$ cat src/rtl/fetch_stage_pkg.sv
// Shared definitions for the MIPS instruction-fetch stage: next-PC select
// encodings, reset PC, instruction-memory depth and the nop word.
package fetch_stage_pkg;

  localparam logic [1:0] NPC_SEQ = 2'b00;
  localparam logic [1:0] NPC_BR  = 2'b01;
  localparam logic [1:0] NPC_J   = 2'b10;
  localparam logic [1:0] NPC_JR  = 2'b11;

  localparam logic [31:0] PC_RESET_DEFAULT = 32'h0000_3000;
  localparam int unsigned IM_WORDS         = 1024;
  localparam logic [31:0] NOP_WORD         = 32'h0000_0000;

endpackage

$ cat src/rtl/fetch_stage_npc_calc.sv
// Combinational next-PC selection: sequential, branch, j/jal and jr targets.
// Branch and jump targets come from the IF/ID copy of the control instruction.
module fetch_stage_npc_calc
  import fetch_stage_pkg::*;
(
  input  logic [31:0] pc_f,
  input  logic [31:0] pc_d,
  input  logic [25:0] jidx_d,
  input  logic [1:0]  npc_sel,
  input  logic        br_taken,
  input  logic [31:0] rs_val_d,
  output logic [31:0] npc
);

  logic [31:0] seq_pc;
  logic [31:0] br_off;
  logic [31:0] br_pc;
  logic [31:0] j_pc;

  assign seq_pc = pc_f + 32'd4;
  // Immediate is the low half of the instruction; jidx_d carries bits [25:0].
  assign br_off = {{14{jidx_d[15]}}, jidx_d[15:0], 2'b00};
  assign br_pc  = pc_d + 32'd4 + br_off;
  assign j_pc   = {pc_d[31:28], jidx_d, 2'b00};

  always_comb begin
    npc = seq_pc;
    unique case (npc_sel)
      NPC_SEQ: npc = seq_pc;
      NPC_BR:  npc = br_taken ? br_pc : seq_pc;
      NPC_J:   npc = j_pc;
      NPC_JR:  npc = rs_val_d;
      default: npc = seq_pc;
    endcase
  end

endmodule

$ cat src/rtl/fetch_stage.sv
// Instruction-fetch stage: PC register, IF/ID pipeline register and next-PC mux.
// Define FETCH_CHECK_EN to register a fetch-address fault flag (exc_d) with each instruction.
module fetch_stage
  import fetch_stage_pkg::*;
#(
  parameter logic [31:0] PC_RESET = PC_RESET_DEFAULT
) (
  input  logic        clk,
  input  logic        reset,
  input  logic        stall,
  input  logic [1:0]  npc_sel,
  input  logic        br_taken,
  input  logic [31:0] rs_val_d,
  input  logic [31:0] instr_f,
  output logic [31:0] pc_f,
  output logic [31:0] instr_d,
  output logic [31:0] pc_d,
  output logic [31:0] pc8_d,
  output logic        valid_d,
  output logic        exc_d
);

  logic [31:0] pc_q;
  logic [31:0] instr_q;
  logic [31:0] pc_d_q;
  logic [31:0] pc8_q;
  logic        valid_q;
  logic [31:0] npc;
  logic [31:0] instr_in;

  fetch_stage_npc_calc u_npc_calc (
    .pc_f     (pc_q),
    .pc_d     (pc_d_q),
    .jidx_d   (instr_q[25:0]),
    .npc_sel  (npc_sel),
    .br_taken (br_taken),
    .rs_val_d (rs_val_d),
    .npc      (npc)
  );

`ifdef FETCH_CHECK_EN
  logic        fault;
  logic        exc_q;
  logic [31:0] pc_off;

  assign pc_off = pc_q - PC_RESET;
  assign fault  = (pc_q[1:0] != 2'b00) || (pc_q < PC_RESET) || ((pc_off >> 2) >= IM_WORDS);
  // A faulting fetch enters ID as a nop so it has no architectural effect.
  assign instr_in = fault ? NOP_WORD : instr_f;

  always_ff @(posedge clk or negedge reset) begin
    if (!reset) begin
      exc_q <= 1'b0;
    end else if (!stall) begin
      exc_q <= fault;
    end
  end

  assign exc_d = exc_q;
`else
  assign instr_in = instr_f;
  assign exc_d    = 1'b0;
`endif

  // Stall freezes PC and IF/ID together; a pending redirect is re-evaluated afterwards.
  always_ff @(posedge clk or negedge reset) begin
    if (!reset) begin
      pc_q    <= PC_RESET;
      instr_q <= NOP_WORD;
      pc_d_q  <= 32'd0;
      pc8_q   <= 32'd0;
      valid_q <= 1'b0;
    end else if (!stall) begin
      pc_q    <= npc;
      instr_q <= instr_in;
      pc_d_q  <= pc_q;
      pc8_q   <= pc_q + 32'd8;
      valid_q <= 1'b1;
    end
  end

  assign pc_f    = pc_q;
  assign instr_d = instr_q;
  assign pc_d    = pc_d_q;
  assign pc8_d   = pc8_q;
  assign valid_d = valid_q;

endmodule

$ cat config.mk
export PLATFORM = ihp-sg13g2
export DESIGN_NAME = fetch_stage
export DESIGN_NICKNAME = d
export VERILOG_FILES = /design/src/rtl/fetch_stage_pkg.sv /design/src/rtl/fetch_stage_npc_calc.sv /design/src/rtl/fetch_stage.sv
export SDC_FILE = /design/constraint.sdc
export NUM_CORES = 1
export LEC_CHECK = 0
export BUFFER_PORTS_ARGS = -buffer_cell sg13g2_buf_1
export CORE_MARGIN = 20
export CORE_UTILIZATION = 60
export CTS_BUF_LIST = sg13g2_buf_4 sg13g2_buf_8 sg13g2_buf_16
export DETAILED_ROUTE_END_ITERATION = 12
export GPL_TIMING_DRIVEN = 0
export PLACE_DENSITY_LB_ADDON = 0.1
export SKIP_LAST_GASP = 1
export SYNTH_ARGS = -nofsm -noshare
export SYNTH_HDL_FRONTEND = slang
export SYNTH_SLANG_ARGS = --single-unit
$ cat constraint.sdc
create_clock -name clk -period 6 [get_ports clk]
set_clock_uncertainty 0.1 [all_clocks]
set_input_delay 0.6 -clock clk [delete_from_list [all_inputs] [get_ports clk]]
set_output_delay 0.6 -clock clk [all_outputs]
set_load 0.03 [all_outputs]
# Yosys cells after proc, flatten, opt, wreduce, memory -nomap -nowiden
# Cells that the tools add are included.
# totals
output_inout_bits	130
reg_bits	129
inputBits	70
# classes
n_reduce_logical	1
addsub	4
eq_ne	3
mux	2
# ops
cell	n
32-bit case mux with 4 select lines	1
32-bit by 3-bit adder with 32-bit output, second input constant	2
32-bit adder	1
32-bit by 4-bit adder with 32-bit output, second input constant	1
32-bit 2-to-1 mux	1
2-bit equality test, second input constant	2
2-bit by 1-bit equality test with 1-bit output, second input constant	1
2-bit zero test	1

# Logic depth before layout (Yosys ltp)
# Gate-level depths: netlist (run 1).
# logic_depth
depth_word	4
depth_mapped	15
ltp_nobuf	11

# Modules after synthesis
# Synthesis (run 1) repeated with hierarchy kept, for this count alone.
# unflattened
hier_cells	1000
hier_area_um2	15753.3
# by_module_without_submodules
module	area_each_um2	seq_area_each_um2	cells_each	instances
fetch_stage	9456.7	6172.6	387	1
fetch_stage_npc_calc	6296.6	0.0	613	1

# Worst setup path after synthesis (run 1)
# OpenSTA, ideal clock, no wires.
# synth_timing
path_type	register -> register
from	register instr_q[13] (netlist: instr_d[13])
to	register pc_q[27] (netlist: pc_f[27])
stages_incl_launch_ff	13
path_slack_ns	3.874
required_ns	5.781
setup_ns	0.119
period_less_slack_ns	2.126
n_path_buf	1
t_arrival_ns	1.907
path_cell_list	dfrbpq_1 -> buf_2 -> xor2_1 -> mux2_1 -> mux2_1 -> nor3_1 -> a22oi_1 -> o21ai_1 -> o21ai_1 -> a21oi_2 -> mux2_1 -> xnor2_1 -> a21o_1
# synth_between
elab_chain_cells	3
# synth_rtl
item	line_no	rtl
from (decl)	fetch_stage.sv:24	logic [31:0] instr_q;
from (signal assigned)	fetch_stage.sv:75	instr_q <= instr_in;
32-bit adder	fetch_stage_npc_calc.sv:23	assign br_pc = pc_d + 32'd4 + br_off;
32-bit 2-to-1 mux	fetch_stage_npc_calc.sv:30	NPC_BR: npc = br_taken ? br_pc : seq_pc;
32-bit case mux with 4 select lines	fetch_stage_npc_calc.sv:28	unique case (npc_sel)
to (signal assigned)	fetch_stage.sv:74	pc_q <= npc;
to (decl)	fetch_stage.sv:23	logic [31:0] pc_q;
# Every way passes these cells.
# A chain may end at the register's enable or synchronous reset.

# Worst setup path in the final report (run 1)
# layout_timing
from	register instr_q[11] (netlist: instr_d[11])
to	register pc_q[26] (netlist: pc_f[26])
# The elaborated chain is that of the path after synthesis.

==> metrics, run 1 <==
status finished with violations; failing checks max-fanout violations; CTS Sinks 126; Post CTS Setup Buffer Count 0; Clock Latency Late Sink 0.37 ns; total of max-cap violations 0; Post-CTS Resized 0; worst hold margin 0.185 ns; Residual DRC 0; Non-Filler Instances 1250; Warnings, synthesis 1; Hold Path Origin pc8_d[4]; leading cell type in the layout, fill and taps excluded buf_1; Metal4 WL 3090 um; routed len/inst 32.5 um; vias in the first global route 8182; setup TNS 0 ns; Most used DFF post-synth dfrbpq_1; Logic pwr share 25.1%; post-synth cell types 35; GP Congestion 0.605; post-synthesis net count 1008; total power 3.35 mW; Critical Path Start Type flip-flop; Metal3 WL post-DR 19500 um; boundary pin count 200; diodes inserted 0; clock power share 33.2%; hold_buf cts 0; commonest cells after routing, fill and taps aside buf_1, dfrbpq_1, o21ai_1, nand2_1, mux2_1; Setup crit end kind flip-flop; TritonCTS clock tree done; initial detailed-routing violation count 701; sequential power share 41.7%; CP bufs+invs 3; n_taps 0; f_max 0.375 GHz; pin count of the biggest net entering global routing 17; cell family with most CP delay compound AO/OA/AOI/OAI gates; post-synthesis instance total 938; Tcrit/Tclk final 44.4%; Seq cells post-synth 126; Starting Density 62.2%; Sw Share 28.1%; Layout fillers 1065; Psw 0.942 mW; Max IR drop VDD 2.35 mV; pwr dens 186 nW/um^2; Post-Syn Area 14600 um^2; die area 38500 um^2; register area 6170 um^2; share of post-route cells with drive strength above 1 6.16%; H-tree Lvls 5; register area share after synthesis 42.2%; Final Util 76.7%; Pint 2.41 mW; WL final 40600 um; Placed Area 16500 um^2; Crit-path slowest cell nor4_1; TritonCTS buffer count 49; first-pass GRT wire length 60400 um; Area Overhead vs Synth 23.3%; critical path cell sequence buf_2, buf_1, xor2_1, mux2_1, a22oi_1, nor3_1, a22oi_1, o21ai_1, buf_2, nor4_1, a21oi_1, xnor2_1, a221oi_1, o21ai_1; Post-DP HPWL 32200 um; Metal2 wire length 17900 um; total global routing overflow 0; reg-to-reg critical path endpoint pc_f[26]; 1st-pass router iterations 4; R2R Setup Slk 3.33 ns; die span in y 196 um; FF-to-FF Start instr_d[11]; Required @ worst endpoint 6.13 ns; final instance area 18000 um^2; IO Port Bufs 195; Tot GR Track Use 13.9%; critical path peak fanout 8; Clk pin slew, worst setup/hold paths 0.02 ns; CORE AREA 23500 um^2; CTS Root Cell buf_8; CP Data Arrival Time 2.80 ns; Hold Path Depth 2; Net count, final 1320; Worst path max stage delay 0.40 ns; Slew Limit Fails 0; die extent in x 196 um; Final WS setup 3.33 ns; # setup viols final 0; critical path class reg -> reg; initial antenna violation count 0; Hold Path Sink pc8_d[4]; Leak Pwr 462 nW; CTS Buffer Depth 3; DRT antenna net count 0; Syn Area/Cell 15.6 um^2; Vias 8126; via-per-instance ratio 6.50; min Tclk post-route 2.67 ns; row cnt 40; Rel. slew slack 80.6%; setup slack at placement 3.35 ns; multi-input logic area 7440 um^2; max-fanout violation count 1; HP Class reg -> reg; RSZ-0062 raised after global routing false; Inst Count DP 1199; r2r worst-path depth 14; final hold vios 0; worst slew pin tran 0.488 ns
[metal layers]
layer   share of wire (%)  global-route usage, %  vias to the layer above
Metal5               0.37                      0                        -
Metal4                7.6                  0.964                       20
Metal3                 48                   23.7                      443
Metal2                 44                   32.1                     3703
Metal1                  -                      -                     3960
[registers in the layout (all words and copies together), names as in the netlist]
signal and cells:
valid_d 1, pc_d 32, instr_d 32, pc8_d 29
pc_f 32
[final cells by class]
type	count	share of cell area, %
inverter	27	0.825
multi-input combinational	680	41.3
clock buffer	49	8.34
tie	1	0.0402
timing repair buffer	261	10.5
clock inverter	2	0.0603
sequential	126	34.2
buffer	104	4.76
[power by group through the flow]
stage | Combinational [mW] | Sequential (mW) | Clock (mW)
floorplan | 0.437 | 1.53 | 0
global placement | 0.801 | 1.41 | 0
detailed placement | 0.831 | 1.40 | 0
CTS | 0.838 | 1.40 | 1.11
global route | 0.907 | 1.41 | 1.16
finish | 0.843 | 1.40 | 1.11
[logic make-up (layout without fill, tap and decap cells)]
kind of cell	after synthesis	in the layout	synth area share, %
AND/OR/NAND/NOR	300	300	17.4
AO/OA/AOI/OAI	215	215	14.7
buffers and inverters	131	443	6.88
flip-flops	126	126	42.2
multiplexers	88	88	11.1
XOR/XNOR	77	77	7.64
other	1	1	0.0496
[tightest hold or removal path, delay by kind of cell, from the launching register on]
kind,cells,cell delay [ns]
DFF,1,0.17
and+or+nand+nor,1,0.04
AOI/OAI and AO/OA,1,0.04
[Yosys cell counts, drive strengths merged (9+ instances only)]
| master | instances | area, um^2 |
|---|---|---|
| nand3 | 20 | 181 |
| nand2b | 15 | 136 |
| xor2 | 30 | 435 |
| inv | 27 | 149 |
| and2 | 19 | 172 |
| a21oi | 49 | 450 |
| mux2 | 87 | 1580 |
| xnor2 | 47 | 682 |
| nand2 | 105 | 766 |
| nor2 | 61 | 450 |
| nor3 | 27 | 252 |
| o21ai | 111 | 1010 |
| a221oi | 23 | 334 |
| dfrbpq | 126 | 6170 |
| nor4 | 10 | 109 |
| and3 | 12 | 152 |
| buf | 104 | 858 |
| or2 | 10 | 90.7 |
| a21o | 10 | 127 |
| nand4 | 9 | 98.0 |
| a22oi | 22 | 239 |
[worst max path at each step]
| stage | end | from | depth (start not counted) |
|---|---|---|---|
| 3_3_place_gp | pc8_d[8] | reset | 1 |
| 5_1_grt | pc_f[26] | instr_d[11] | 14 |
| 4_1_cts | pc_f[26] | instr_d[11] | 14 |
| 6_report | pc_f[26] | instr_d[11] | 14 |
| 3_5_place_dp | pc_f[26] | instr_d[11] | 14 |
| 2_1_floorplan | pc_f[27] | instr_d[13] | 12 |
Power figures use the tool's default switching activity.
==> inputs of run 2 (changes only) <==
--- a/config.mk
+++ b/config.mk
@@ -5,9 +5,10 @@
 export SDC_FILE = /design/constraint.sdc
 export NUM_CORES = 1
 export LEC_CHECK = 0
+export ABC_AREA = 1
 export BUFFER_PORTS_ARGS = -buffer_cell sg13g2_buf_1
 export CORE_MARGIN = 20
-export CORE_UTILIZATION = 60
+export CORE_UTILIZATION = 55
 export CTS_BUF_LIST = sg13g2_buf_4 sg13g2_buf_8 sg13g2_buf_16
 export DETAILED_ROUTE_END_ITERATION = 12
 export GPL_TIMING_DRIVEN = 0
==> constraint.sdc (replaced) <==
create_clock -name clk -period 2.6 [get_ports clk]
set_clock_uncertainty 0.1 [all_clocks]
set_input_delay 0.26 -clock clk [delete_from_list [all_inputs] [get_ports clk]]
set_output_delay 0.26 -clock clk [all_outputs]
set_load 0.03 [all_outputs]
==> metrics, run 2 <==
Warnings, synthesis 1; pwr dens 407 nW/um^2; Setup crit end kind flip-flop; die span in y 199 um; Leak Pwr 509 nW; critical path class reg -> reg; CTS Root Cell buf_8; Non-Filler Instances 1368; ranking of synthesized cells by area dfrbpq_1, nand2_1, o21ai_1; initial detailed-routing violation count 826; boundary pin count 200; share of post-route cells with drive strength above 1 8.55%; H-tree Lvls 5; pin count of the biggest net entering global routing 17; CP Data Arrival Time 2.78 ns; max-fanout violation count 1; r2r worst-path depth 27; routed len/inst 33.4 um; DRT antenna net count 0; Required @ worst endpoint 2.72 ns; list of most frequent post-synthesis cells dfrbpq_1, nand2_1, inv_1, o21ai_1, nor2_1; Hold Path Sink pc_f[0]; Layout fillers 1138; Synth area leader dfrbpq_1; TritonCTS buffer count 49; n_taps 0; # setup viols final 3; reg-to-reg critical path endpoint pc_f[25]; first-pass GRT wire length 64500 um; Final WS setup -0.0602 ns; Hold Path Depth 3; Inst Count DP 1218; f_max 0.376 GHz; die area 39400 um^2; Hold Path Origin rs_val_d[0]; TritonCTS clock tree done; leading cell type in the layout, fill and taps excluded buf_1; Crit-path slowest cell dfrbpq_2; Yosys top cell area share 44.6%; via-per-instance ratio 6.42; most common cell in the netlist dfrbpq_1; min Tclk post-route 2.66 ns; Net count, final 1438; register area share after synthesis 44.6%; 1st-pass router iterations 5; Critical Path Start Type flip-flop; Clock Latency Late Sink 0.37 ns; final instance area 18300 um^2; total power 7.46 mW; IO Port Bufs 196; Placed Area 15700 um^2; row cnt 41; post-synthesis net count 1033; Starting Density 56.5%; Seq cells post-synth 126; worst hold margin 0.0329 ns; Tot GR Track Use 15.0%; Most used DFF post-synth dfrbpq_1; Post-DP HPWL 34200 um; diodes inserted 0; setup slack at placement -0.191 ns; CTS Sinks 126; WL final 45600 um; post-synthesis instance total 963; total of max-cap violations 0; Top cell by count, worst path nand2_2; Residual DRC 0; Max IR drop VDD 8.55 mV; post-synth cell types 31; critical path peak fanout 4; failing checks max-fanout violations, negative setup slack; Worst path max stage delay 0.20 ns; vias in the first global route 8424; Tcrit/Tclk final 102%; initial antenna violation count 0; final hold vios 0; Slew Limit Fails 0; Rel. slew slack 84.6%; Post-Syn Area 13800 um^2; status finished with violations; total global routing overflow 0; setup TNS -0.0960 ns; die extent in x 199 um; GP Congestion 0.594; Vias 8778; CP Launch Point instr_d[0]; Clk pin slew, worst setup/hold paths 0.02 ns; Syn Area/Cell 14.4 um^2; Final Util 74.9%; CTS Buffer Depth 3; CORE AREA 24500 um^2; R2R Setup Slk -0.06 ns; HP Class in -> reg; commonest cells after routing, fill and taps aside buf_1, dfrbpq_1, nand2_1, inv_1, o21ai_1; FF-to-FF Start instr_d[0]; RSZ-0062 raised after global routing true; worst slew pin tran 0.386 ns; Area Overhead vs Synth 32.7%
## run 2: how the worst max path moves through the flow
stage / depth (start not counted) / slack [ns] / endpoint
after floorplan: 28 / 0.23 / pc_f[31]
after global placement: 1 / -1.07 / instr_d[9]
after detailed placement: 23 / -0.19 / pc_f[18]
after CTS: 27 / 0.007 / pc_f[27]
after global routing: 27 / -0.20 / pc_f[25]
final: 27 / -0.06 / pc_f[25]
## run 2: worst max-delay path, delay by kind of cell, from the launching register on
| family | cells | cell delay, ns |
|---|---|---|
| xor gates and xnor gates | 1 | 0.08 |
| DFF | 1 | 0.20 |
| buffers and inverters | 3 | 0.25 |
| and+or+nand+nor | 19 | 1.41 |
| AOI/OAI and AO/OA | 4 | 0.46 |
## run 2: logic make-up after synthesis
kind of cell	synth area share [%]
other	0.0525
AOI/OAI and AO/OA	15.2
buffers and inverters	7.10
DFF	44.6
muxes	3.95
and+or+nand+nor	23.1
xor gates and xnor gates	5.98
## run 2: cell type report
type	count	area (um^2)	area share, %
buffer	45	361	1.97
clock buffer	49	1500	8.20
inverter	113	630	3.43
sequential	126	6190	33.7
multi-input combinational	678	6770	36.9
clock inverter	2	10.9	0.0594
timing repair buffer	354	2870	15.7
tie	1	7.26	0.0396
## run 2: where the power goes
| group | internal [mW] | total [mW] | switching [mW] |
|---|---|---|---|
| Combinational | 0.588 | 1.73 | 1.15 |
| Sequential | 2.94 | 3.13 | 0.190 |
| Clock | 1.82 | 2.59 | 0.765 |
## run 2: metal layers
metal,wire [um],track usage [%]
Metal5,134,0
Metal4,3980,1.05
Metal3,20900,24.6
Metal2,20700,35.7
## run 2: what timing repair did
action | CTS | global route
pin swaps | 6 | 22
endpoints found under the hold margin | 33 | 0
setup endpoints to repair | 5 | 11
cloned | 0 | 0
hold buffers | 33 | 0
gates resized for setup | 5 | 31
setup buffers | 33 | 39
==> inputs of run 3 (changes only) <==
--- a/config.mk
+++ b/config.mk
@@ -11,7 +11,7 @@
 export CORE_UTILIZATION = 55
 export CTS_BUF_LIST = sg13g2_buf_4 sg13g2_buf_8 sg13g2_buf_16
 export DETAILED_ROUTE_END_ITERATION = 12
-export GPL_TIMING_DRIVEN = 0
+export GPL_TIMING_DRIVEN = 1
 export PLACE_DENSITY_LB_ADDON = 0.1
 export SKIP_LAST_GASP = 1
 export SYNTH_ARGS = -nofsm -noshare
==> constraint.sdc (replaced) <==
create_clock -name clk -period 2.6 [get_ports clk]
set_clock_uncertainty 0.1 [all_clocks]
set_input_delay 0.26 -clock clk [delete_from_list [all_inputs] [get_ports clk]]
set_output_delay 0.26 -clock clk [all_outputs]
set_load 0.02 [all_outputs]
==> metrics, run 3 (synthesis gave the netlist of run 2 again) <==
WL final 38300 um; vias in the first global route 8118; f_max 0.404 GHz; die area 39400 um^2; total global routing overflow 0; min Tclk post-route 2.48 ns; Max IR drop VDD 6.85 mV; HP Class in -> reg; Setup crit end kind flip-flop; CTS Sinks 126; TritonCTS clock tree done; cell family with most CP delay simple AND/OR/NAND/NOR gates; 1st-pass router iterations 5; clock power share 36.0%; Hold Path Origin rs_val_d[0]; Vias 8086; Leak Pwr 531 nW; failing checks max-fanout violations; sequential power share 43.7%; CTS Buffer Depth 3; via-per-instance ratio 6.15; Required @ worst endpoint 2.74 ns; Final Util 73.0%; die extent in x 199 um; Slew Limit Fails 0; share of post-route cells with drive strength above 1 7.99%; initial antenna violation count 0; Pint 5.30 mW; Area Overhead vs Synth 29.3%; Tot GR Track Use 12.9%; max-fanout violation count 1; routed len/inst 29.2 um; Rel. slew slack 87.0%; pwr dens 403 nW/um^2; FF-to-FF Start instr_d[3]; # setup viols final 0; boundary pin count 200; Metal3 WL post-DR 18200 um; reg-to-reg critical path endpoint pc_f[31]; Starting Density 56.5%; status finished with violations; Metal2 wire length 18700 um; CP bufs+invs 1; Post-DP HPWL 29100 um; die span in y 199 um; final hold vios 0; Worst path max stage delay 0.20 ns; Metal4 WL 1390 um; Top cell by count, worst path nand2_2; Tcrit/Tclk final 95.3%; Logic pwr share 20.3%; R2R Setup Slk 0.12 ns; row cnt 41; initial detailed-routing violation count 430; commonest cells after routing, fill and taps aside buf_1, nand2_1, dfrbpq_1, inv_1, o21ai_1; setup TNS 0 ns; Crit-path slowest cell dfrbpq_2; Sw Share 26.4%; first-pass GRT wire length 57200 um; total power 7.20 mW; Residual DRC 0; pin count of the biggest net entering global routing 17; worst slew pin tran 0.326 ns; leading cell type in the layout, fill and taps excluded buf_1; total of max-cap violations 0; Clk pin slew, worst setup/hold paths 0.02 ns; setup slack at placement 0.0349 ns; Final WS setup 0.123 ns; Psw 1.90 mW; Critical Path Start Type flip-flop; GP Congestion 0.600; CTS Root Cell buf_8; critical path peak fanout 4; CP Data Arrival Time 2.62 ns; n_taps 0; critical path class reg -> reg; Clock Latency Late Sink 0.38 ns; diodes inserted 0; RSZ-0062 raised after global routing true; Hold Path Sink pc_f[0]; r2r worst-path depth 27; CORE AREA 24500 um^2; TritonCTS buffer count 49; H-tree Lvls 5; IO Port Bufs 198; Net count, final 1384; DRT antenna net count 0; Hold Path Depth 3
## run 3: changes by cell type in the layout (fill, tap and decap cells not counted), sizes merged
cell / previous run / this run
buf: 415 / 361
## run 3: power by group through the flow
stage                     Clock (mW)  Combinational [mW]  Sequential (mW)
final                           2.59                1.46             3.15
after global routing            2.70                1.60             3.17
after CTS                       2.58                1.40             3.14
after detailed placement           0                1.36             3.15
after global placement             0                1.34             3.15
after floorplan                    0               0.765             3.25
## run 3: how the worst max path moves through the flow
stage	to	slack [ns]	cells after the start	from
5_1_grt	pc_f[31]	-0.08	27	instr_d[3]
3_3_place_gp	pc_f[31]	0.17	25	pc_f[3]
6_report	pc_f[31]	0.12	27	instr_d[3]
2_1_floorplan	pc_f[31]	0.27	28	instr_d[0]
3_5_place_dp	pc_f[31]	0.03	25	pc_f[3]
4_1_cts	pc_f[31]	0.006	25	pc_f[3]
## run 3: final cells by class
class | count | area [um^2]
multi-input combinational | 678 | 6730
fill | 1166 | 6600
sequential | 126 | 6190
timing repair buffer | 345 | 2810
clock buffer | 49 | 1500
inverter | 113 | 630
clock inverter | 2 | 10.9
tie | 1 | 7.26
## run 3: worst min-delay path: stages
cell	delay, ns
buf_1	0.06
a22oi_1	0.08
o21ai_1	0.06
## run 3: stage by stage
stage,instances,hold WS [ns],cell area (um^2)
2_1_floorplan,963,0.226,13800
3_5_place_dp,1201,0.181,15500
6_report,1314,0.0250,17900
5_1_grt,1314,0.0290,17900
4_1_cts,1285,0.000210,17600
3_3_place_gp,1201,0.172,15500
## run 3: metal layers
metal / GRT usage, % / share of wire [%] / vias to the layer above
Metal1: - / - / 4032
Metal2: 30.4 / 49 / 3828
Metal3: 21.9 / 48 / 219
Metal4: 0.171 / 3.6 / 7
Metal5: 0 / 0.11 / -
## run 3: repair_timing
item                                    4_1_cts  5_1_grt
hold buffers                                 33        0
gates resized for setup                       0       28
endpoints found under the hold margin        33        0
endpoints found under the setup margin        0        9
setup buffers                                 0       29
